[config.mk]
export PLATFORM = asap7
export DESIGN_NAME = spi_master_tx
export DESIGN_NICKNAME = d
export VERILOG_FILES = /design/src/rtl/spi_master_tx.sv
export SDC_FILE = /design/constraint.sdc
export NUM_CORES = 1
export LEC_CHECK = 0
export ABC_AREA = 0
export BUFFER_PORTS_ARGS = -buffer_cell BUFx2_ASAP7_75t_R
export CORE_UTILIZATION = 61
export CORNER = WC
export CTS_BUF_LIST = BUFx8_ASAP7_75t_R
export DETAILED_ROUTE_END_ITERATION = 6
export GPL_ROUTABILITY_DRIVEN = 1
export HOLD_SLACK_MARGIN = 6.0
export PLACE_DENSITY = 0.86
export SYNTH_ARGS = -nofsm -noshare
export SYNTH_HDL_FRONTEND = slang
export SYNTH_SLANG_ARGS = --single-unit
export TNS_END_PERCENT = 5
[constraint.sdc]
# times in ps, capacitances in fF
create_clock -name clk -period 718 [get_ports clk]
set_input_delay 35.9 -clock clk [delete_from_list [all_inputs] [get_ports clk]]
set_output_delay 35.9 -clock clk [all_outputs]
set_load 2 [all_outputs]
[src/rtl/spi_master_tx.sv]
// SPI master transmit shift engine: pops FIFO words and shifts them MSB-first on tx_edge.
// Define SPI_TX_QUAD_EN to build the 4-bit-per-edge quad path (sdo_quad honoured).
module spi_master_tx #(
    parameter int DATA_WIDTH = 32,
    parameter int CNT_WIDTH  = 16
) (
    input  logic                  clk,
    input  logic                  rstn,
    input  logic                  en,
    input  logic                  tx_edge,
    input  logic                  sdo_quad,
    input  logic [CNT_WIDTH-1:0]  counter_in,
    input  logic                  counter_in_upd,
    input  logic [DATA_WIDTH-1:0] txdata,
    input  logic                  txdata_valid,
    output logic                  txdata_ready,
    output logic                  clk_en_o,
    output logic                  tx_done,
    output logic                  sdo0,
    output logic                  sdo1,
    output logic                  sdo2,
    output logic                  sdo3
);

    localparam int WW = $clog2(DATA_WIDTH) + 1;
    localparam logic [WW-1:0] LAST_STD = WW'(DATA_WIDTH - 1);

    typedef enum logic [1:0] {IDLE, TRANSMIT, STALL} state_t;

    state_t                state;
    state_t                state_nxt;
    logic [CNT_WIDTH-1:0]  bit_cnt;
    logic [CNT_WIDTH-1:0]  target;
    logic [CNT_WIDTH-1:0]  target_nxt;
    logic [CNT_WIDTH-1:0]  edge_cnt;
    logic [WW-1:0]         word_cnt;
    logic [WW-1:0]         word_last;
    logic [DATA_WIDTH-1:0] data;
    logic [DATA_WIDTH-1:0] data_shl;
    logic                  last_edge;
    logic                  word_end;
    logic                  load;
    logic                  shift;
    logic                  done_set;
    logic                  cnt_inc;

`ifdef SPI_TX_QUAD_EN
    localparam logic [WW-1:0] LAST_QUAD = WW'(DATA_WIDTH / 4 - 1);

    logic                 quad;
    logic [CNT_WIDTH:0]   quad_round;

    assign quad_round = {1'b0, bit_cnt} + (CNT_WIDTH + 1)'(3);
    assign target_nxt = sdo_quad ? {1'b0, quad_round[CNT_WIDTH:2]} : bit_cnt;
    assign word_last  = quad ? LAST_QUAD : LAST_STD;
    assign data_shl   = quad ? {data[DATA_WIDTH-5:0], 4'b0000}
                             : {data[DATA_WIDTH-2:0], 1'b0};

    always_ff @(posedge clk or negedge rstn) begin
        if (!rstn)
            quad <= 1'b0;
        else if (load && state == IDLE)
            quad <= sdo_quad;
    end
`else
    logic unused_sdo_quad;

    assign unused_sdo_quad = sdo_quad;
    assign target_nxt      = bit_cnt;
    assign word_last       = LAST_STD;
    assign data_shl        = {data[DATA_WIDTH-2:0], 1'b0};
`endif

    assign last_edge = (edge_cnt == target - CNT_WIDTH'(1));
    assign word_end  = (word_cnt == word_last);
    assign cnt_inc   = (state == TRANSMIT) && en && tx_edge;

    always_comb begin
        state_nxt    = state;
        txdata_ready = 1'b0;
        clk_en_o     = 1'b0;
        load         = 1'b0;
        shift        = 1'b0;
        done_set     = 1'b0;
        unique case (state)
            IDLE: begin
                if (en) begin
                    if (target_nxt == '0) begin
                        done_set = 1'b1;
                    end else if (txdata_valid) begin
                        txdata_ready = 1'b1;
                        load         = 1'b1;
                        state_nxt    = TRANSMIT;
                    end
                end
            end
            TRANSMIT: begin
                if (!en) begin
                    state_nxt = IDLE;
                end else if (tx_edge) begin
                    if (last_edge) begin
                        done_set  = 1'b1;
                        state_nxt = IDLE;
                    end else if (word_end) begin
                        // data is left unshifted so a stall holds the last bit
                        if (txdata_valid) begin
                            txdata_ready = 1'b1;
                            load         = 1'b1;
                            clk_en_o     = 1'b1;
                        end else begin
                            state_nxt = STALL;
                        end
                    end else begin
                        shift    = 1'b1;
                        clk_en_o = 1'b1;
                    end
                end else begin
                    clk_en_o = 1'b1;
                end
            end
            STALL: begin
                if (!en) begin
                    state_nxt = IDLE;
                end else if (txdata_valid) begin
                    txdata_ready = 1'b1;
                    load         = 1'b1;
                    state_nxt    = TRANSMIT;
                end
            end
            default: state_nxt = IDLE;
        endcase
    end

    always_ff @(posedge clk or negedge rstn) begin
        if (!rstn) begin
            state    <= IDLE;
            bit_cnt  <= '0;
            target   <= '0;
            edge_cnt <= '0;
            word_cnt <= '0;
            data     <= '0;
            tx_done  <= 1'b0;
        end else begin
            state   <= state_nxt;
            tx_done <= done_set;
            if (counter_in_upd)
                bit_cnt <= counter_in;
            if (load && state == IDLE) begin
                target   <= target_nxt;
                edge_cnt <= '0;
            end else if (cnt_inc) begin
                edge_cnt <= edge_cnt + CNT_WIDTH'(1);
            end
            if (load) begin
                data     <= txdata;
                word_cnt <= '0;
            end else if (shift) begin
                data     <= data_shl;
                word_cnt <= word_cnt + WW'(1);
            end
        end
    end

    always_comb begin
        sdo0 = 1'b0;
        sdo1 = 1'b0;
        sdo2 = 1'b0;
        sdo3 = 1'b0;
        if (state != IDLE) begin
`ifdef SPI_TX_QUAD_EN
            if (quad)
                {sdo3, sdo2, sdo1, sdo0} = data[DATA_WIDTH-1 -: 4];
            else
                sdo0 = data[DATA_WIDTH-1];
`else
            sdo0 = data[DATA_WIDTH-1];
`endif
        end
    end

endmodule

==> load_flow_metrics.sql, run 1 <==
INSERT INTO impl_metrics (metric_group, metric, value, unit) VALUES
('outcome', 'outcome', 'completed', ''),
('sta', 'final_min_period_over_clock_period', '97.75', '%'),
('sta', 'post-route-min-period', '701.8', 'ps'),
('yosys', 'async_flop_share', '100.0', '%'),
('power_and_ir_drop', 'cellPowerDensity', '5243', 'nW/µm²'),
('global_routing', 'first_global_vias', '4920', ''),
('route', 'route.antenna.remaining_nets', '0', ''),
('sta', 'final-hold-violation-count', '0', ''),
('sta', 'max_freq', '1.425', 'GHz'),
('sta', 'drv_slew', '0', ''),
('place', 'dpl.cell_count', '698', ''),
('route', 'number_of_detailed_route_iterations_in_the_first_pass', '4', ''),
('worst_setup_path', 'timing.rr.end', 'data[30]', ''),
('worst_setup_path', 'cp_slowest_cell', 'DFFASRHQNx1', ''),
('worst_setup_path', 'critical_path.most_common_cell', 'AND5x2', ''),
('worst_setup_path', 'worstPathMaxFanout', '6', ''),
('clocking', 'cts_tree', 'built', ''),
('global_routing', 'globalRouteTotalUtil', '9.864', '%'),
('worst_setup_path', 'timing.critical_path.depth', '9', ''),
('floorplan', 'fp-row-count', '41', ''),
('yosys', 'synth.largest_area_cell', 'DFFASRHQNx1', ''),
('floorplan', 'fp.coreArea', '123.1', 'µm²'),
('clocking', 'clkSinkCount', '89', ''),
('floorplan', 'floorplan.initialDensity', '61.83', '%'),
('clocking', 'clock_path_buffers', '2', ''),
('clocking', 'ctsRootBufferMaster', 'BUFx8', ''),
('place', 'dpl-instance-area', '83.57', 'µm²'),
('yosys', 'top_flip_flop_cell_by_instance_count_after_synthesis', 'DFFASRHQNx1', ''),
('route', 'num_vias', '5310', ''),
('global_routing', 'globalRoute.totalOverflow', '0', ''),
('finish', 'post_layout_nonfiller_instances', '759', ''),
('worst_setup_path', 'rr_worst_depth', '9', ''),
('worst_setup_path', 'startpoint_type', 'flip-flop', ''),
('clocking', 'cts.htree.levels', '3', ''),
('worst_setup_path', 'cp.arrival', '666', 'ps'),
('yosys', 'synth_cell_types', '39', ''),
('power_and_ir_drop', 'ir_worst_vdd', '3.478', 'mV'),
('place', 'globalplace.congestion', '0.5672', ''),
('worst_setup_path', 'cp_num_buf_inv', '1', ''),
('route', 'drt_wl_total', '1385', 'µm'),
('finish', 'diodes', '0', ''),
('sta', 'setup-tns-final', '0', 'ps'),
('sta', 'slew-limit-headroom', '22.90', '%'),
('worst_setup_path', 'crit_type', 'flip-flop to primary output', ''),
('yosys', 'synthesis.instances', '498', ''),
('power_and_ir_drop', 'total_design_power', '0.4689', 'mW'),
('place', 'post-dp-hpwl', '944.7', 'µm'),
('yosys', 'synth.most_common_cell', 'DFFASRHQNx1', ''),
('power_and_ir_drop', 'power.leakage', '899.8', 'nW'),
('sta', 'rsz0062_at_grt', 'no', ''),
('route', 'post_drt_via_cell_ratio', '6.996', ''),
('yosys', 'ys_ff_latch', '89', ''),
('yosys', 'post_synth_main_area_contributors', 'DFFASRHQNx1, AND2x2, AOI22x1', ''),
('yosys', 'part_of_the_yosys_area_used_for_sequential_elements', '44.31', '%'),
('worst_setup_path', 'crit_path_end_kind', 'primary output', ''),
('global_routing', 'global_route_wire_length_before_repair', '2255', 'µm'),
('finish', 'syn_to_final_growth', '17.48', '%'),
('route', 'routedLengthm2', '473', 'µm'),
('route', 'routedWlPerCell', '1.825', 'µm'),
('clocking', 'clock_pin_slew_reported_for_the_worst_setup_and_hold_paths_after_clock_tree_synthesis', '25', 'ps'),
('worst_setup_path', 'reg2reg_slack', '56', 'ps'),
('yosys', 'yosys_warnings', '1', ''),
('worst_setup_path', 'crit_path_max_incr_delay', '108', 'ps'),
('route', 'detailroute.wirelength.m4', '141', 'µm'),
('worst_setup_path', 'worstReg2RegStart', 'target[4]', ''),
('job', 'maxCapViolCount', '0', ''),
('floorplan', 'dieWidth', '13.17', 'µm'),
('global_routing', 'grt_max_degree', '70', ''),
('floorplan', 'fp.dieArea', '173.5', 'µm²'),
('finish', 'stdcell_area', '89.45', 'µm²'),
('clocking', 'clk-insertion-delay-late', '79', 'ps');
==> worst reg2reg max path: cells and delay by family (launching register included) <==
family                    cells  stage delay [ps]
buffers and inverters         1               67
AOI/OAI and AO/OA             3              154
and+or+nand+nor               4              248
xor gates and xnor gates      1               56
DFF                           1              108
==> power breakdown <==
part / total (mW) / leakage (nW) / internal [mW] / switching, mW
registers: 0.190 / 203 / 0.154 / 0.0352
logic: 0.197 / 655 / 0.112 / 0.0841
clock network: 0.0825 / 41.6 / 0.0427 / 0.0398
==> registers in the layout, summed over array words and instances (netlist names) <==
name,count
data,32
edge_cnt,16
bit_cnt,16
state,2
target,16
word_cnt,6
tx_done,1
==> per-layer routing <==
layer / part of all wire, % / vias to the layer above / GRT usage [%]
M3: 51 / 358 / 19.03
M2: 34 / 2910 / 22.70
M4: 10 / 56 / 2.589
M1: - / 1986 / -
M5: 4.7 / 0 / 4.593
M6: 0 / 0 / 0
M7: 0 / - / 0
==> cell type report <==
cell class	count	area (µm²)	area share, %
clock buffers	11	1.925	2.152
clock inverters	4	0.3353	0.3749
inverters	17	0.7436	0.8313
multi-input cells	349	37.72	42.17
flip-flops and latches	89	33.74	37.72
well taps	82	2.391	2.673
tie cells	92	4.024	4.499
repair buffers	115	8.573	9.584
==> cells in the final DEF, fill, tap and decap left out, drive strengths merged, types with 2 or more instances in the layout <==
cell,synthesis,final
AOI21,17,17
OR3,14,14
AND5,5,5
DFFASRHQN,89,89
OR2,7,7
AND2,60,60
OAI21,12,12
AND3,18,18
OR4,5,5
TIEHI,1,89
OA211,9,9
AO21,54,54
XOR2,7,7
AOI22,32,32
OR5,3,3
INV,17,21
NAND2,16,16
AO211,2,2
TIELO,1,3
XNOR2,16,16
NOR2,23,23
BUF,41,126
OA21,38,38
AND4,7,7
==> worst max path at each step <==
stage / start / slack [ps] / to
3_3_place_gp: target[3] / 72 / data[2]
5_1_grt: target[0] / 1 / clk_en_o
3_5_place_dp: target[0] / 64 / data[5]
4_1_cts: target[0] / 1 / clk_en_o
2_1_floorplan: target[2] / 104 / word_cnt[5]
6_report: target[4] / 16 / clk_en_o
==> logic make-up (layout without fill, tap and decap cells) <==
kind of cell              after synthesis  count (layout)  synth area share (%)
DFF                                    89              89                 44.31
and+or+nand+nor                       160             160                 19.46
buffers and inverters                  58             147                 6.377
other                                   2              92                0.1149
xor gates and xnor gates               23              23                 4.883
AOI/OAI and AO/OA                     166             166                 24.86
==> repair_timing <==
action                                 4_1_cts  5_1_grt
endpoints found under the hold margin       19       23
setup buffers                                0        4
setup endpoints to repair                    0        1
gates resized for setup                      0        2
hold buffers                                19       23
==> through the flow <==
stage                     hold WS [ps]  util, %  setup WS [ps]
after floorplan                  7.652        -          103.8
after CTS                        6.193    70.83          1.288
final                            9.561    72.64          16.18
after global routing             6.149    72.64          1.160
after global placement           70.49    67.87          71.87
after detailed placement         71.09    67.87          63.69
Power figures use the tool's default switching activity.
==> inputs of run 2 (changes only) <==
==> constraint.sdc (replaced) <==
# times in ps, capacitances in fF
create_clock -name clk -period 718 [get_ports clk]
set_input_delay 143.6 -clock clk [delete_from_list [all_inputs] [get_ports clk]]
set_output_delay 143.6 -clock clk [all_outputs]
set_load 2 [all_outputs]
==> run 2 against run 1 <==
The run now ends with negative setup slack unresolved. First-iteration DRC count decreased by 9.6%. Fmax decreased by 7.9%. Die area unchanged. Non-clock buffer count decreased by 33. Flip-flop and latch count unchanged. Register-to-register slack got worse by 27 ps. Via count decreased by 2.5%. Global-route usage decreased by 0.16 points. Final cell count decreased by 4.2%. Setup slack got worse by 60 ps. Combinational power about the same. Count of clock-buffer cells in the layout decreased by 1. Critical path type unchanged.
==> load_flow_metrics.sql, run 2 (synthesis results as in run 1) <==
INSERT INTO impl_metrics (metric_group, metric, value, unit) VALUES
('sta', 'rsz0062_at_grt', 'yes', ''),
('floorplan', 'fp-row-count', '41', ''),
('power_and_ir_drop', 'cellPowerDensity', '5348', 'nW/µm²'),
('worst_setup_path', 'reg2reg_slack', '29', 'ps'),
('clocking', 'clkSinkCount', '89', ''),
('global_routing', 'grt_use_m3', '19.52', '%'),
('sta', 'slew-limit-headroom', '28.66', '%'),
('power_and_ir_drop', 'total_design_power', '0.4655', 'mW'),
('clocking', 'cts_inserted_buffers', '9', ''),
('finish', 'utilization', '70.67', '%'),
('clocking', 'cts.htree.levels', '3', ''),
('worst_setup_path', 'worstReg2RegStart', 'target[1]', ''),
('worst_setup_path', 'startpoint_type', 'flip-flop', ''),
('worst_setup_path', 'required', '574', 'ps'),
('clocking', 'ctsRootBufferMaster', 'BUFx8', ''),
('global_routing', 'globalRouteTotalUtil', '9.706', '%'),
('finish', 'stdcell_area', '87.03', 'µm²'),
('route', 'route.antenna.remaining_nets', '0', ''),
('sta', 'worst_clk_skew', '4.876', 'ps'),
('floorplan', 'dieHeight', '13.17', 'µm'),
('floorplan', 'fp.coreArea', '123.1', 'µm²'),
('floorplan', 'design.portCount', '62', ''),
('place', 'globalplace.congestion', '0.5515', ''),
('global_routing', 'grt_max_degree', '60', ''),
('route', 'detail_route.drc_violations', '0', ''),
('sta', 'final_min_period_over_clock_period', '106.1', '%'),
('power_and_ir_drop', 'power.switching', '0.1583', 'mW'),
('worst_setup_path', 'rr_worst_depth', '11', ''),
('finish', 'post_route_cells_drive_above_1_share', '42.02', '%'),
('route', 'routedWlPerCell', '1.831', 'µm'),
('finish', 'num-nets-final', '695', ''),
('finish', 'mostFrequentLayoutCells', 'DFFASRHQNx1, TIEHIx1, BUFx2', ''),
('global_routing', 'use_m2', '22.04', '%'),
('power_and_ir_drop', 'pwr-share-clk', '17.4', '%'),
('power_and_ir_drop', 'ir_worst_vdd', '3.041', 'mV'),
('finish', 'multi_input_area', '37.65', 'µm²'),
('sta', 'worst_pin_slew', '228.3', 'ps'),
('power_and_ir_drop', 'internal_power', '0.3063', 'mW'),
('worst_hold_path', 'worst_hold_path.num_cells', '1', ''),
('finish', 'largest_register_ff_count', '32', ''),
('global_routing', 'm4_usage', '2.703', '%'),
('clocking', 'cts_tree', 'built', ''),
('worst_setup_path', 'crit_path_end_kind', 'primary output', ''),
('global_routing', 'gr-max-usage-layer', 'M2', ''),
('worst_hold_path', 'worst_min_path_class', 'flip-flop to flip-flop', ''),
('worst_setup_path', 'timing.rr.end', 'data[2]', ''),
('worst_hold_path', 'hp-start', 'bit_cnt[15]', ''),
('sta', 'setup-tns-final', '-86.67', 'ps'),
('sta', 'drv_slew', '0', ''),
('floorplan', 'floorplan.initialDensity', '61.83', '%'),
('sta', 'final-hold-violation-count', '0', ''),
('clocking', 'clk-insertion-delay-late', '78', 'ps'),
('clocking', 'cts-hold-fix-buffers', '0', ''),
('worst_hold_path', 'worstHoldEndpoint', 'target[15]', ''),
('route', 'number_of_detailed_route_iterations_in_the_first_pass', '4', ''),
('global_routing', 'first_global_vias', '4924', ''),
('place', 'dpl-instance-area', '84.01', 'µm²'),
('finish', 'diodes', '0', ''),
('route', 'post_drt_via_cell_ratio', '7.118', ''),
('route', 'initialDrtViolationCount', '142', ''),
('clocking', 'clock_pin_slew_reported_for_the_worst_setup_and_hold_paths_after_clock_tree_synthesis', '26', 'ps'),
('finish', 'regArea', '33.74', 'µm²'),
('place', 'port-buffer-count', '57', ''),
('job', 'maxCapViolCount', '0', ''),
('worst_setup_path', 'cp.arrival', '618', 'ps'),
('place', 'post-dp-hpwl', '947.5', 'µm'),
('sta', 'final.hold.worst_slack', '88.17', 'ps'),
('power_and_ir_drop', 'power.leakage', '875.9', 'nW'),
('finish', 'layout.filler_cells', '614', ''),
('outcome', 'violated_checks', 'negative setup slack', ''),
('sta', 'post-route-min-period', '761.7', 'ps'),
('sta', 'max_freq', '1.313', 'GHz'),
('floorplan', 'fp.dieArea', '173.5', 'µm²'),
('worst_setup_path', 'worstPathMaxFanout', '5', ''),
('outcome', 'outcome', 'finished, violations left', ''),
('power_and_ir_drop', 'power.share.sequential', '40.0', '%'),
('global_routing', 'global_route_wire_length_before_repair', '2244', 'µm'),
('clocking', 'clock_path_buffers', '2', ''),
('sta', 'setup_ws', '-43.72', 'ps'),
('route', 'drt_wl_total', '1331', 'µm'),
('finish', 'syn_to_final_growth', '14.30', '%'),
('floorplan', 'dieWidth', '13.17', 'µm'),
('worst_setup_path', 'crit_type', 'flip-flop to primary output', ''),
('power_and_ir_drop', 'sw_frac_of_total', '34.00', '%'),
('power_and_ir_drop', 'logic_gate_share_of_total_power', '42.6', '%'),
('route', 'num_vias', '5175', ''),
('finish', 'register_with_the_most_flip_flops', 'data', ''),
('global_routing', 'globalRoute.totalOverflow', '0', ''),
('sta', 'finalSetupViolations', '2', '');
## run 2: changes by cell type in the layout (fill, tap and decap cells not counted), sizes merged
cell	previous run	this run
BUF	126	92
INV	21	23
## run 2: worst max-delay path by stage
stage	slack, ps	start	end
6_report	-44	target[1]	clk_en_o
4_1_cts	-48	target[1]	clk_en_o
3_3_place_gp	8	target[1]	clk_en_o
5_1_grt	-66	target[0]	txdata_ready
2_1_floorplan	8	target[2]	txdata_ready
3_5_place_dp	3	target[1]	clk_en_o
## run 2: metal layers
metal	routed length (µm)	vias to the layer above
M1	-	1921
M2	472	2869
M3	672	332
M4	134	53
M5	52	0
M6	0	0
M7	0	-
## run 2: critical path, cell delays in order, from the launching register on
cell,delay (ps)
DFFASRHQNx1,114
AND5x2,57
BUFx3,32
AND4x2,32
OR4x1,51
AND2x2,33
OR5x1,80
OR2x2,43
AO21x1,35
AND2x2,34
BUFx6f,27
## run 2: stage by stage
| stage | std cells | setup slack (ps) |
|---|---|---|
| floorplan | 588 | 8.015 |
| global placement | 705 | 8.223 |
| detailed placement | 705 | 3.421 |
| CTS | 727 | -47.93 |
| global route | 727 | -65.57 |
| finish | 727 | -43.72 |
## run 2: power groups by stage
| stage | registers [mW] | logic, mW | clock network [mW] |
|---|---|---|---|
| 6_report | 0.186 | 0.198 | 0.0811 |
| 5_1_grt | 0.189 | 0.208 | 0.0859 |
| 4_1_cts | 0.186 | 0.198 | 0.0817 |
| 3_5_place_dp | 0.188 | 0.195 | 0 |
| 3_3_place_gp | 0.187 | 0.192 | 0 |
| 2_1_floorplan | 0.185 | 0.175 | 0 |
## run 2: cell type report
class / instances / area share [%]
inverters: 17 / 0.8544
well taps: 82 / 2.748
repair buffers: 82 / 7.154
clock buffers: 10 / 2.010
tie cells: 92 / 4.624
multi-input cells: 349 / 43.26
flip-flops and latches: 89 / 38.77
clock inverters: 6 / 0.5864
## run 2: what timing repair did
action	4_1_cts	5_1_grt
resized for setup	6	1
setup endpoints to repair	2	2
pin swaps	7	1
setup buffers	6	0
